### src/rtl/sextium_io_responder.sv
// Sextium III I/O bus responder: four-phase io_read/io_write handshake with ioack,
// backed by an input FIFO (producer -> core) and an output FIFO (core -> sink).
// Optional wait states are built only when SEXTIUM_IO_WAITSTATE_EN is defined.
module sextium_io_responder #(
  parameter int DEPTH_LOG2 = 3
`ifdef SEXTIUM_IO_WAITSTATE_EN
  , parameter int WAIT_CYCLES = 2
`endif
) (
  input  logic        clock,
  input  logic        reset,
  input  logic        io_read,
  input  logic        io_write,
  input  logic [15:0] io_bus_in,
  output logic [15:0] io_bus_out,
  output logic        ioack,
  input  logic [15:0] in_data,
  input  logic        in_valid,
  output logic        in_ready,
  output logic [15:0] out_data,
  output logic        out_valid,
  input  logic        out_ready
);

  localparam int DEPTH = 2 ** DEPTH_LOG2;
  localparam logic [DEPTH_LOG2:0]   CNT_FULL = DEPTH[DEPTH_LOG2:0];
  localparam logic [DEPTH_LOG2:0]   CNT_ZERO = (DEPTH_LOG2 + 1)'(0);
  localparam logic [DEPTH_LOG2:0]   CNT_ONE  = (DEPTH_LOG2 + 1)'(1);
  localparam logic [DEPTH_LOG2-1:0] PTR_ZERO = DEPTH_LOG2'(0);
  localparam logic [DEPTH_LOG2-1:0] PTR_ONE  = DEPTH_LOG2'(1);

  typedef enum logic [2:0] {
    S_IDLE    = 3'd0,
    S_RD_WAIT = 3'd1,
    S_WR_WAIT = 3'd2,
    S_ACK     = 3'd3
`ifdef SEXTIUM_IO_WAITSTATE_EN
    , S_DELAY = 3'd4
`endif
  } state_t;

  state_t r_state;
  state_t w_next_state;
  state_t w_after_serve;
  logic   r_is_read;
  logic   w_req_live;
  logic   w_ioack;

  logic [15:0]           r_in_mem [DEPTH];
  logic [DEPTH_LOG2-1:0] r_in_wptr, r_in_rptr;
  logic [DEPTH_LOG2:0]   r_in_count;
  logic [15:0]           r_out_mem [DEPTH];
  logic [DEPTH_LOG2-1:0] r_out_wptr, r_out_rptr;
  logic [DEPTH_LOG2:0]   r_out_count;
  logic [15:0]           r_io_bus_out;

  logic w_in_push, w_in_pop, w_out_push, w_out_pop;

  assign in_ready   = (r_in_count != CNT_FULL);
  assign out_valid  = (r_out_count != CNT_ZERO);
  assign out_data   = out_valid ? r_out_mem[r_out_rptr] : 16'h0000;
  assign io_bus_out = r_io_bus_out;
  assign ioack      = w_ioack;

  assign w_in_push  = in_valid & in_ready;
  assign w_in_pop   = (r_state == S_RD_WAIT) && (r_in_count != CNT_ZERO);
  assign w_out_push = (r_state == S_WR_WAIT) && (r_out_count != CNT_FULL);
  assign w_out_pop  = out_valid & out_ready;
  // The request that ends ACK is the one that was served, not whichever is high now.
  assign w_req_live = r_is_read ? io_read : io_write;

`ifdef SEXTIUM_IO_WAITSTATE_EN
  localparam int WCW = (WAIT_CYCLES > 1) ? $clog2(WAIT_CYCLES) : 1;
  localparam logic [WCW-1:0] WAIT_LAST = WCW'(WAIT_CYCLES - 1);
  logic [WCW-1:0] r_wait_cnt;

  assign w_after_serve = (WAIT_CYCLES > 0) ? S_DELAY : S_ACK;

  always_ff @(posedge clock) begin
    if (reset) begin
      r_wait_cnt <= WCW'(0);
    end else if (r_state == S_DELAY) begin
      r_wait_cnt <= r_wait_cnt + WCW'(1);
    end else begin
      r_wait_cnt <= WCW'(0);
    end
  end
`else
  assign w_after_serve = S_ACK;
`endif

  always_ff @(posedge clock) begin
    if (reset) begin
      r_state   <= S_IDLE;
      r_is_read <= 1'b0;
    end else begin
      r_state <= w_next_state;
      if (r_state == S_IDLE) begin
        r_is_read <= io_read;
      end else begin
        r_is_read <= r_is_read;
      end
    end
  end

  always_comb begin
    w_next_state = r_state;
    case (r_state)
      S_IDLE: begin
        if (io_read) begin
          w_next_state = S_RD_WAIT;
        end else if (io_write) begin
          w_next_state = S_WR_WAIT;
        end else begin
          w_next_state = S_IDLE;
        end
      end
      S_RD_WAIT: begin
        if (w_in_pop) w_next_state = w_after_serve;
        else          w_next_state = S_RD_WAIT;
      end
      S_WR_WAIT: begin
        if (w_out_push) w_next_state = w_after_serve;
        else            w_next_state = S_WR_WAIT;
      end
`ifdef SEXTIUM_IO_WAITSTATE_EN
      S_DELAY: begin
        if (r_wait_cnt == WAIT_LAST) w_next_state = S_ACK;
        else                         w_next_state = S_DELAY;
      end
`endif
      S_ACK: begin
        if (!w_req_live) w_next_state = S_IDLE;
        else             w_next_state = S_ACK;
      end
      default: w_next_state = S_IDLE;
    endcase
  end

  always_comb begin
    w_ioack = 1'b0;
    if (r_state == S_ACK) begin
      w_ioack = 1'b1;
    end else begin
      w_ioack = 1'b0;
    end
  end

  always_ff @(posedge clock) begin
    if (reset) begin
      r_io_bus_out <= 16'h0000;
    end else if (w_in_pop) begin
      r_io_bus_out <= r_in_mem[r_in_rptr];
    end else begin
      r_io_bus_out <= r_io_bus_out;
    end
  end

  // Storage arrays are not reset; the counts alone define what is valid.
  always_ff @(posedge clock) begin
    if (w_in_push)  r_in_mem[r_in_wptr]   <= in_data;
    if (w_out_push) r_out_mem[r_out_wptr] <= io_bus_in;
  end

  always_ff @(posedge clock) begin
    if (reset) begin
      r_in_wptr  <= PTR_ZERO;
      r_in_rptr  <= PTR_ZERO;
      r_in_count <= CNT_ZERO;
    end else begin
      if (w_in_push) r_in_wptr <= r_in_wptr + PTR_ONE;
      if (w_in_pop)  r_in_rptr <= r_in_rptr + PTR_ONE;
      case ({w_in_push, w_in_pop})
        2'b10:   r_in_count <= r_in_count + CNT_ONE;
        2'b01:   r_in_count <= r_in_count - CNT_ONE;
        default: r_in_count <= r_in_count;
      endcase
    end
  end

  always_ff @(posedge clock) begin
    if (reset) begin
      r_out_wptr  <= PTR_ZERO;
      r_out_rptr  <= PTR_ZERO;
      r_out_count <= CNT_ZERO;
    end else begin
      if (w_out_push) r_out_wptr <= r_out_wptr + PTR_ONE;
      if (w_out_pop)  r_out_rptr <= r_out_rptr + PTR_ONE;
      case ({w_out_push, w_out_pop})
        2'b10:   r_out_count <= r_out_count + CNT_ONE;
        2'b01:   r_out_count <= r_out_count - CNT_ONE;
        default: r_out_count <= r_out_count;
      endcase
    end
  end

endmodule

### config.mk
export PLATFORM = ihp-sg13g2
export DESIGN_NAME = sextium_io_responder
export DESIGN_NICKNAME = d
export VERILOG_FILES = /design/src/rtl/sextium_io_responder.sv
export SDC_FILE = /design/constraint.sdc
export NUM_CORES = 1
export LEC_CHECK = 0
export ABC_AREA = 1
export ABC_CLOCK_PERIOD_IN_PS = 1200
export BUFFER_PORTS_ARGS = -buffer_cell sg13g2_buf_4
export CAP_MARGIN = 20
export CORE_ASPECT_RATIO = 1.75
export CORE_MARGIN = 30
export CORE_UTILIZATION = 60
export CTS_CLUSTER_SIZE = 4
export DETAILED_ROUTE_END_ITERATION = 8
export PLACE_DENSITY = 0.87
export SKIP_CTS_REPAIR_TIMING = 1
export SYNTH_ARGS = -nofsm -noshare
export SYNTH_HDL_FRONTEND = slang
export SYNTH_SLANG_ARGS = --single-unit
### constraint.sdc
create_clock -name clock -period 1.2 [get_ports clock]
set_input_delay 0.24 -clock clock [delete_from_list [all_inputs] [get_ports clock]]
set_output_delay 0.24 -clock clock [all_outputs]
set_load 0.02 [all_outputs]
[Word level (Yosys, flattened, before mapping)]
Memories as Yosys holds them, arrays and structs flattened. A register that Yosys moved wholly into a read port is not among the register bits.
Cells that the tools add are included.
Storage, ports and cells
  bits in registers: 24
  bits in latches: 0
  bits in writable memories: 256
  memory bits (read-only): 0
  bits of input ports: 38
  output and inout port bits: 35
  logic and storage cells: 53
  memories: 2
Memories
  r_in_mem: depth 8, bits a word 16, rd ports 1, clocked after memory_dff 1, wr ports 1, RTL line 49  | logic [15:0] r_in_mem [DEPTH];
  r_out_mem: depth 8, bits a word 16, rd ports 1, clocked after memory_dff 1, wr ports 1, RTL line 52  | logic [15:0] r_out_mem [DEPTH];
Operators by class
  $add $sub $neg: 8
  multiply operators: 0
  divide/modulo/power cells: 0
  magnitude comparators: 0
  equal/unequal tests: 9
  shift-type cells: 0
  muxes and demuxes: 17
  bitwise operators: 2
  reductions and logical operators: 7
Operator list (number)
  $mux 16: 1
  $pmux 4 s2: 2
  $add 3x1->3 const B: 4
  $pmux 3 s4: 1
  $add 4x1->4 const B: 2
  $mux 2: 4
  $ne 4x4->1 const B: 2
  $reduce_bool 4->1: 2
  $sub 4x1->4 const B: 2
  $mux 1: 7
  $eq 3x2->1 const B: 2
  $mux 3: 2
  $eq 2x1->1 const B: 2
  $eq 2x2->1 const B: 2
  $reduce_bool 2->1: 2
  $eq 3x1->1 const B: 1
  $logic_not 3->1: 1
  $and 1x1->1: 2
  $logic_and 1x1->1: 2

[Depth between registers and ports, before layout]
Gate-level depths: netlist of run 1.
  depth in word-level cells: 4
  depth in mapped cells: 11
  depth with buffers taken out: 10

[Least setup slack after synthesis of run 1]
Ideal clock, no wire load.
  path type: register to output
  start: register with a tool-made name
  end: output port out_data[10]
  arrival: 0.949 ns
  data required time: 0.960 ns
  path slack: 0.011 ns
  stages on the path, launching flop included: 6
  path buffers: 3
  cells stage by stage: dfrbpq_1 > buf_2 > buf_1 > buf_1 > o21ai_1 > a221oi_1
RTL lines
  end: declaration: RTL line 20  | output logic [15:0] out_data,

==> run_results.csv, run 1 <==
group,metric,value,unit
timing,min_period_over_period,1.50,
critical_path,worstRegToRegCells,11,
cts,cts.sinks,298,
layout,area_growth,46.0,%
detailed_routing,vias_per_cell,6.86,
placement,dp_cells,2097,
critical_path,required,0.96,ns
timing,finalWorstSetupSlack,-0.604,ns
cts,clkTransAtPathRegs,0.02,ns
min_path,min_path_type,"input port to flop",
grt,antenna_found_initial,0,
timing,maxSlewViolCount,0,
critical_path,reg2reg_to,"r_out_mem[5][10]",
timing,slew_headroom,0.879,
cts,cts_tree,"built",
critical_path,timing.rr.start,"r_out_count[0]",
synth,synth_cell_types,27,
layout,final_common_cell,"o21ai_1",
floorplanning,rows,72,
critical_path,startpoint_type,"flop",
timing,skew,0.0103,ns
grt,grt_overflow,0,
grt,grt_pass1_vias,13100,
run_status,violations,"max-fanout violations, negative setup slack",
floorplanning,die_w,217,um
detailed_routing,drt_iter0_drc,1694,
detailed_routing,finalWirelength,78100,um
timing,tightest_slew,0.304,ns
synth,syn-instance-count,1635,
timing,min_period,1.80,ns
critical_path,critical_path_class,"flop to primary output",
detailed_routing,vias,15500,
detailed_routing,route.detailed.drc,0,
placement,io_buffers,72,
grt,grt_start_max_net_pins,17,
synth,avgSynthCellArea,15.8,um^2
cts,clockBufferDepth,3,
detailed_routing,wl_per_cell,34.6,um
critical_path,rrSetupSlack,-0.12,ns
cts,cts_buffers,92,
timing,finalHoldViolCount,0,
timing,fmax,554,MHz
run_status,outcome,"finished, violations left",
layout,multiInputGateArea,0.00943,mm^2
critical_path,end_kind,"primary output",
timing,setup_tns,-14.62,ns
detailed_routing,drt-pass1-iter-count,5,
synth,ys_ff_latch,298,
placement,hpwl,39700,um
timing,drv_fanout,1,
synth,ys_seq_area_frac,0.564,
detailed_routing,ant_nets,0,
critical_path,crit_fanout,6,
layout,layoutNonFillerInstCount,2259,
synth,ys_warn_count,1,
layout,regArea,0.0146,mm^2
run,maxCapViolations,0,
floorplanning,io-pin-count,73,
critical_path,endpoint,"out_data[3]",
timing,rsz0062_at_grt,"true",
power_and_ir_drop,power.leakage,784,nW
placement,gp_congestion,0.495,
power_and_ir_drop,vdd_drop_max,20.4,mV
timing,finalSetupViolations,173,
critical_path,critical_path_arrival,1.56,ns
power_and_ir_drop,pwr_density_cell,1010,mW/mm^2
layout,final_cell_mix,"308 x o21ai_1, 298 x tiehi, 287 x dfrbpq_1, 253 x nand2_1, 179 x inv_1",
floorplanning,dieArea,0.0727,mm^2
grt,grt_pass1_wl,93400,um
floorplanning,initial_core_util,0.608,
layout,drive_above_1_share,0.237,
synth,syn_area,0.0259,mm^2
cts,htree_levels,4,
floorplanning,taps,0,
cts,clockRootBuffer,"buf_8",
layout,fin_nets,2293,
layout,fillers,945,
floorplanning,core_area,0.0426,mm^2
layout,insertedDiodeCount,0,
floorplanning,die_h,335,um
grt,grt.total_usage,0.109,
cts,clk_latency,0.41,ns
[cell usage after synthesis, drive strengths merged]
| cell | count | area share |
|---|---|---|
| nor3 | 26 | 0.012 |
| nand2b | 7 | 0.0027 |
| xnor2 | 1 | 0.00056 |
| nor2b | 6 | 0.0021 |
| a21oi | 162 | 0.057 |
| buf | 124 | 0.055 |
| and3 | 2 | 0.00098 |
| nand3 | 61 | 0.021 |
| o21ai | 308 | 0.11 |
| tiehi | 1 | 0.00028 |
| nor2 | 39 | 0.011 |
| xor2 | 1 | 0.00056 |
| a221oi | 16 | 0.0090 |
| nand2 | 366 | 0.10 |
| dfrbpq | 298 | 0.56 |
| a22oi | 28 | 0.012 |
| inv | 189 | 0.040 |
[worst max-delay path, cell delays in order (launching register included)]
cell	delay, ns
dfrbpq_2	0.22
buf_4	0.11
buf_1	0.14
a21oi_1	0.15
a22oi_1	0.19
a221oi_1	0.20
buf_4	0.16
[layout make-up]
cell class | instances | area share
sequential | 298 | 0.387
multi-input combinational | 1023 | 0.249
timing repair buffer | 353 | 0.163
clock buffer | 97 | 0.116
tie | 298 | 0.0572
inverter | 189 | 0.0281
clock inverter | 1 | 0.000192
[metal layers]
layer	track usage	routed length, um	vias to the layer above
Metal5	0	150	-
Metal4	0.0169	12300	28
Metal2	0.316	39500	7321
Metal1	-	-	6594
Metal3	0.128	26100	1560
[through the flow]
step,utilization,area (um^2),setup slack (ns),hold WS (ns),power [mW]
6_report,0.888,37800,-0.604,0.0141,38.3
5_1_grt,0.888,37800,-0.745,-0.0126,39.2
4_1_cts,0.811,34500,-0.591,-0.0174,36.9
3_5_place_dp,0.708,30200,-0.118,0.281,20.9
3_3_place_gp,0.708,30200,-0.0380,0.275,20.6
2_1_floorplan,-,28100,0.0105,0.257,18.8
[cells by family (layout without fill, tap and decap cells)]
kind of cell	Yosys count	count (layout)	synth area share
flip-flops	298	298	0.564
XOR/XNOR	2	2	0.00112
other	1	298	0.000280
AO/OA/AOI/OAI	514	514	0.186
buffers and inverters	313	640	0.0947
AND/OR/NAND/NOR	507	507	0.155
[power by group]
group	internal (mW)	switching [mW]	total, mW
Clock	11.6	4.38	16.0
Combinational	2.46	3.80	6.26
Sequential	15.3	0.665	16.0
Total	29.4	8.84	38.3
[worst min-delay path by stage]
stage / from / end / slack [ns] / cells past startpoint
6_report: in_data[13] / r_in_mem[5][13] / 0.01 / 3
3_3_place_gp: r_in_mem[4][14] / r_in_mem[4][14] / 0.28 / 2
2_1_floorplan: r_out_rptr[2] / flop / 0.26 / 1
3_5_place_dp: r_in_mem[2][4] / r_in_mem[2][4] / 0.28 / 2
4_1_cts: in_data[9] / r_in_mem[1][9] / -0.02 / 3
5_1_grt: io_bus_in[2] / r_out_mem[4][2] / -0.01 / 3
[sequential cells by signal, summed over array words and instances (netlist names), named ones only]
signal,count
r_in_mem,128
r_out_mem,128
io_bus_out,16
r_in_count,4
r_out_count,4
r_in_rptr,3
r_in_wptr,3
r_out_rptr,3
r_out_wptr,3
r_state,2
r_is_read,1
Power figures use the tool's default switching activity.
==> inputs of run 2 (changes only) <==
--- a/config.mk
+++ b/config.mk
@@ -12,6 +12,7 @@
 export CORE_ASPECT_RATIO = 1.75
 export CORE_MARGIN = 30
 export CORE_UTILIZATION = 60
+export CTS_BUF_LIST = sg13g2_buf_4
 export CTS_CLUSTER_SIZE = 4
 export DETAILED_ROUTE_END_ITERATION = 8
 export PLACE_DENSITY = 0.87
==> run 2 against run 1 <==
Against the previous run: the flow still finishes with violations (max-fanout violations, negative setup slack); die area stayed put; via count is 8.0% lower; final area is 9.0% lower; utilization is 8.0 points lower; total power is 29% lower; combinational power is 6.2% lower; sequential share of layout area is 3.8 points higher; sequential power hardly changed.
==> run_results.csv, run 2 (synthesis results as in run 1) <==
group,metric,value,unit
layout,regArea,0.0146,mm^2
run_status,violations,"max-fanout violations, negative setup slack",
timing,drv_fanout,1,
timing,min_period,1.87,ns
critical_path,critical_path_arrival,1.63,ns
placement,gp_congestion,0.495,
timing,slew_headroom,0.885,
timing,rsz0062_at_grt,"true",
grt,grt_pass1_wl,80300,um
timing,finalSetupViolations,74,
detailed_routing,drt-pass1-iter-count,5,
run,maxCapViolations,0,
floorplanning,taps,0,
timing,finalWorstSetupSlack,-0.669,ns
run_status,outcome,"finished, violations left",
critical_path,required,0.96,ns
timing,fmax,535,MHz
layout,fillers,1408,
layout,fin_nets,2298,
floorplanning,rows,72,
power_and_ir_drop,pwr_density_cell,793,mW/mm^2
floorplanning,initial_core_util,0.608,
detailed_routing,vias,14300,
timing,tightest_slew,0.289,ns
layout,drive_above_1_share,0.220,
floorplanning,die_h,335,um
layout,final_common_cell,"o21ai_1",
cts,cts_tree,"built",
cts,htree_levels,4,
detailed_routing,vias_per_cell,6.30,
detailed_routing,drt_iter0_drc,1245,
timing,skew,0.0202,ns
placement,dp_cells,2097,
power_and_ir_drop,power.leakage,845,nW
critical_path,critical_path_class,"flop to primary output",
critical_path,cp_cell_sequence,"buf_2 > buf_2 > nand2_1 > o21ai_1 > a21oi_1 > a221oi_1 > buf_4",
detailed_routing,wl_metal2,34800,um
detailed_routing,finalWirelength,63900,um
timing,finalHoldViolCount,0,
layout,layoutNonFillerInstCount,2264,
timing,min_period_over_period,1.56,
power_and_ir_drop,vdd_drop_max,12.2,mV
critical_path,cpMostUsedCell,"buf_2",
cts,cts.sinks,298,
floorplanning,dieArea,0.0727,mm^2
layout,area_growth,32.8,%
min_path,min_path_type,"input port to flop",
critical_path,path_delay_family,"buffers and inverters",
layout,multiInputGateArea,0.00934,mm^2
cts,clkTransAtPathRegs,0.04,ns
cts,clockBufferDepth,3,
cts,cts_buffers,92,
power_and_ir_drop,p_total,27.3,mW
cts,clk_latency,0.45,ns
grt,grt.total_usage,0.0925,
floorplanning,die_w,217,um
critical_path,startpoint_type,"flop",
critical_path,worst-path-buf-inv,3,
grt,grt_start_max_net_pins,17,
critical_path,max_stage_delay,0.26,ns
layout,final_cell_mix,"308 x o21ai_1, 298 x tiehi, 286 x dfrbpq_1, 270 x nand2_1, 189 x buf_4",
detailed_routing,route.detailed.drc,0,
critical_path,end_kind,"primary output",
detailed_routing,wl_metal3,21100,um
critical_path,crit_fanout,7,
layout,insertedDiodeCount,0,
timing,maxSlewViolCount,0,
detailed_routing,wl_metal4,7940,um
critical_path,cp_slowest_cell,"a221oi_1",
cts,clockRootBuffer,"buf_4",
grt,antenna_found_initial,0,
grt,grt_overflow,0,
detailed_routing,ant_nets,0,
critical_path,rrSetupSlack,-0.14,ns
floorplanning,io-pin-count,73,
placement,hpwl,39700,um
floorplanning,core_area,0.0426,mm^2
detailed_routing,wl_per_cell,28.2,um
placement,io_buffers,72,
grt,grt_pass1_vias,12100,
## run 2: cell count changes in the layout (fill, tap and decap cells not counted), moves of 5 or more
cell	change
nand2_2	-17
a21oi_2	-7
buf_16	-107
a21oi_1	+7
buf_8	-11
dlygate4sd3_1	+20
nand2_1	+17
buf_4	+99
buf_2	+5
## run 2: per-stage QoR
stage / TNS (ns) / setup slack (ns) / util / cell area [um^2] / hold slack (ns)
after detailed placement: -2.23 / -0.118 / 0.708 / 30200 / 0.281
after global placement: -0.334 / -0.0380 / 0.708 / 30200 / 0.275
after floorplan: 0 / 0.0105 / - / 28100 / 0.257
after CTS: -11.63 / -0.564 / 0.741 / 31600 / -0.0550
final: -9.94 / -0.669 / 0.808 / 34400 / 0.0799
after global routing: -20.40 / -0.795 / 0.808 / 34400 / 0.0302
## run 2: path summary, 6_finish.rpt
kind                   start  cells past startpoint                to
max                     flop                      7       out_data[2]
max reg2reg   r_out_count[1]                     11  r_out_mem[0][13]
min reg2reg  r_in_mem[0][10]                      2   r_in_mem[0][10]
min                  io_read                      3         r_is_read
## run 2: where the power goes
part           internal (mW)  total (mW)  switching [mW]
Combinational           2.41        5.87            3.46
Clock                   2.95        5.57            2.62
Sequential              15.3        15.9           0.570
Total                   20.6        27.3            6.65
## run 2: layout make-up
class | count | area share
clock buffers | 97 | 0.0409
clock inverters | 1 | 0.000211
inverters | 189 | 0.0308
multi-input cells | 1023 | 0.271
flip-flops and latches | 298 | 0.425
tie cells | 298 | 0.0629
repair buffers | 358 | 0.169
## run 2: tightest hold or removal path, stage by stage
cell and delay [ns]:
buf_4 0.06, nor3_1 0.11, nor3_1 0.06
## run 2: metal layers
layer / vias up / part of all wire / GRT usage
Metal5: - / 0.00066 / 0
Metal4: 14 / 0.12 / 0.00597
Metal3: 1049 / 0.33 / 0.114
Metal2: 6602 / 0.55 / 0.268
Metal1: 6597 / - / -
==> inputs of run 3 (changes only) <==
--- a/config.mk
+++ b/config.mk
@@ -7,7 +7,6 @@
 export LEC_CHECK = 0
 export ABC_AREA = 1
 export ABC_CLOCK_PERIOD_IN_PS = 1200
-export BUFFER_PORTS_ARGS = -buffer_cell sg13g2_buf_4
 export CAP_MARGIN = 20
 export CORE_ASPECT_RATIO = 1.75
 export CORE_MARGIN = 30
@@ -15,7 +14,8 @@
 export CTS_BUF_LIST = sg13g2_buf_4
 export CTS_CLUSTER_SIZE = 4
 export DETAILED_ROUTE_END_ITERATION = 8
-export PLACE_DENSITY = 0.87
+export DONT_BUFFER_PORTS = 1
+export PLACE_DENSITY = 0.85
 export SKIP_CTS_REPAIR_TIMING = 1
 export SYNTH_ARGS = -nofsm -noshare
 export SYNTH_HDL_FRONTEND = slang
==> run 3 against run 2 <==
Against the previous run: the flow still finishes with violations (max-fanout violations, negative setup slack); clock power is 0.9% higher; clock skew grew 0.011 ns; hold slack got worse by 0.037 ns; combinational power down 5.8%; critical path depth decreased by 1; sequential share of layout area up 0.87 points; final cell count down 1.8%; total power down 0.94%; flip-flop and latch count unchanged; global-route usage decreased by 0.21 points; maximum frequency down 0.39%; count of clock-buffer cells in the layout did not move; highest routed layer unchanged.
==> run_results.csv, run 3 (synthesis results as in run 1) <==
group,metric,value,unit
grt,grt_overflow,0,
timing,finalWorstSetupSlack,-0.677,ns
timing,rsz0062_at_grt,"true",
grt,grt.total_usage,0.0904,
floorplanning,die_w,217,um
timing,tightest_slew,0.763,ns
timing,slew_headroom,0.696,
timing,finalHoldViolCount,0,
timing,skew,0.0316,ns
critical_path,critical_path_class,"flop to primary output",
floorplanning,die_h,335,um
cts,htree_levels,4,
placement,gp_congestion,0.496,
layout,fin_nets,2254,
grt,grt_pass1_wl,78500,um
detailed_routing,vias,14400,
floorplanning,dieArea,0.0727,mm^2
placement,io_buffers,0,
cts,clkTransAtPathRegs,0.04,ns
grt,grt_start_max_net_pins,33,
floorplanning,initial_core_util,0.608,
timing,maxSlewViolCount,0,
layout,drive_above_1_share,0.196,
layout,stdcell_area,0.0337,mm^2
layout,layoutNonFillerInstCount,2223,
floorplanning,core_area,0.0426,mm^2
critical_path,critical_path_arrival,1.64,ns
detailed_routing,finalWirelength,65000,um
power_and_ir_drop,pwr_density_cell,802,mW/mm^2
detailed_routing,vias_per_cell,6.46,
cts,cts_buffers,92,
placement,dp_cells,2040,
detailed_routing,route.detailed.drc,0,
run_status,outcome,"finished, violations left",
min_path,min_path_type,"input port to flop",
timing,drv_fanout,2,
timing,min_period_over_period,1.56,
layout,final_cell_mix,"308 x o21ai_1, 298 x tiehi, 291 x dfrbpq_1, 269 x nand2_1, 180 x inv_1",
run,maxCapViolations,0,
power_and_ir_drop,vdd_drop_max,21.2,mV
cts,cts.sinks,298,
power_and_ir_drop,p_total,27.0,mW
floorplanning,rows,72,
layout,area_growth,30.1,%
critical_path,required,0.96,ns
timing,finalSetupViolations,188,
detailed_routing,drt_iter0_drc,1519,
detailed_routing,wl_per_cell,29.2,um
cts,clockRootBuffer,"buf_4",
power_and_ir_drop,power.leakage,875,nW
critical_path,crit_fanout,7,
floorplanning,taps,0,
timing,fmax,533,MHz
grt,grt_pass1_vias,11800,
cts,clockBufferDepth,3,
placement,hpwl,38900,um
cts,clk_latency,0.45,ns
critical_path,startpoint_type,"flop",
grt,antenna_found_initial,2,
detailed_routing,ant_nets,0,
timing,min_period,1.88,ns
floorplanning,io-pin-count,73,
cts,cts_tree,"built",
detailed_routing,drt-pass1-iter-count,5,
critical_path,end_kind,"primary output",
run_status,violations,"max-fanout violations, negative setup slack",
placement,place_area,0.0291,mm^2
layout,final_common_cell,"o21ai_1",
==> run 3: cell types whose count changed in the layout (fill, tap and decap cells not counted), sizes merged <==
cell,before,now
antennanp,0,3
buf,422,375
dlygate4sd3,33,36
==> run 3: layout make-up <==
type | instances | area [um^2]
repair buffers | 314 | 5130
diodes | 3 | 16.3
fillers | 1438 | 8890
inverters | 189 | 1060
flip-flops and latches | 298 | 14600
clock buffers | 97 | 1410
tie cells | 298 | 2160
clock inverters | 1 | 7.26
multi-input cells | 1023 | 9300
==> run 3: report_power, final <==
part | switching (mW) | internal, mW
clock | 2.67 | 2.95
combinational | 3.43 | 2.11
sequential | 0.612 | 15.3
total | 6.71 | 20.3
==> run 3: layer usage <==
| layer | up-vias | global-route usage | wire length [um] |
|---|---|---|---|
| Metal5 | - | 0 | 159 |
| Metal1 | 6500 | - | - |
| Metal2 | 6683 | 0.264 | 34600 |
| Metal3 | 1144 | 0.109 | 21200 |
| Metal4 | 23 | 0.00764 | 9050 |
==> run 3: worst paths after layout <==
kind                                      from         endpoint  slack, ns  depth (start not counted)
worst max-delay path                      flop      out_data[3]      -0.68                          6
worst min-delay path                in_data[2]   r_in_mem[2][2]       0.04                          2
worst max register to register  r_out_count[0]  r_out_mem[1][8]      -0.23                         13
worst min register to register  r_in_mem[6][5]   r_in_mem[6][5]       0.29                          2
==> run 3: stage by stage <==
stage               TNS (ns)  worst slack (ns)  hold WS [ns]   util
floorplan                  0            0.0105         0.257      -
global placement           0            0.0174         0.277  0.683
detailed placement     -1.37            -0.383         0.281  0.683
CTS                    -9.74            -0.917        -0.126  0.717
global route          -43.72            -0.794      -0.00232  0.791
finish                -24.67            -0.677        0.0429  0.791
==> run 3: worst max-delay path, stage by stage (launching register included) <==
cell and delay [ns]:
dfrbpq_2 0.20, buf_1 0.16, buf_1 0.15, a21oi_1 0.15
o21ai_1 0.15, a221oi_1 0.22, buf_2 0.16
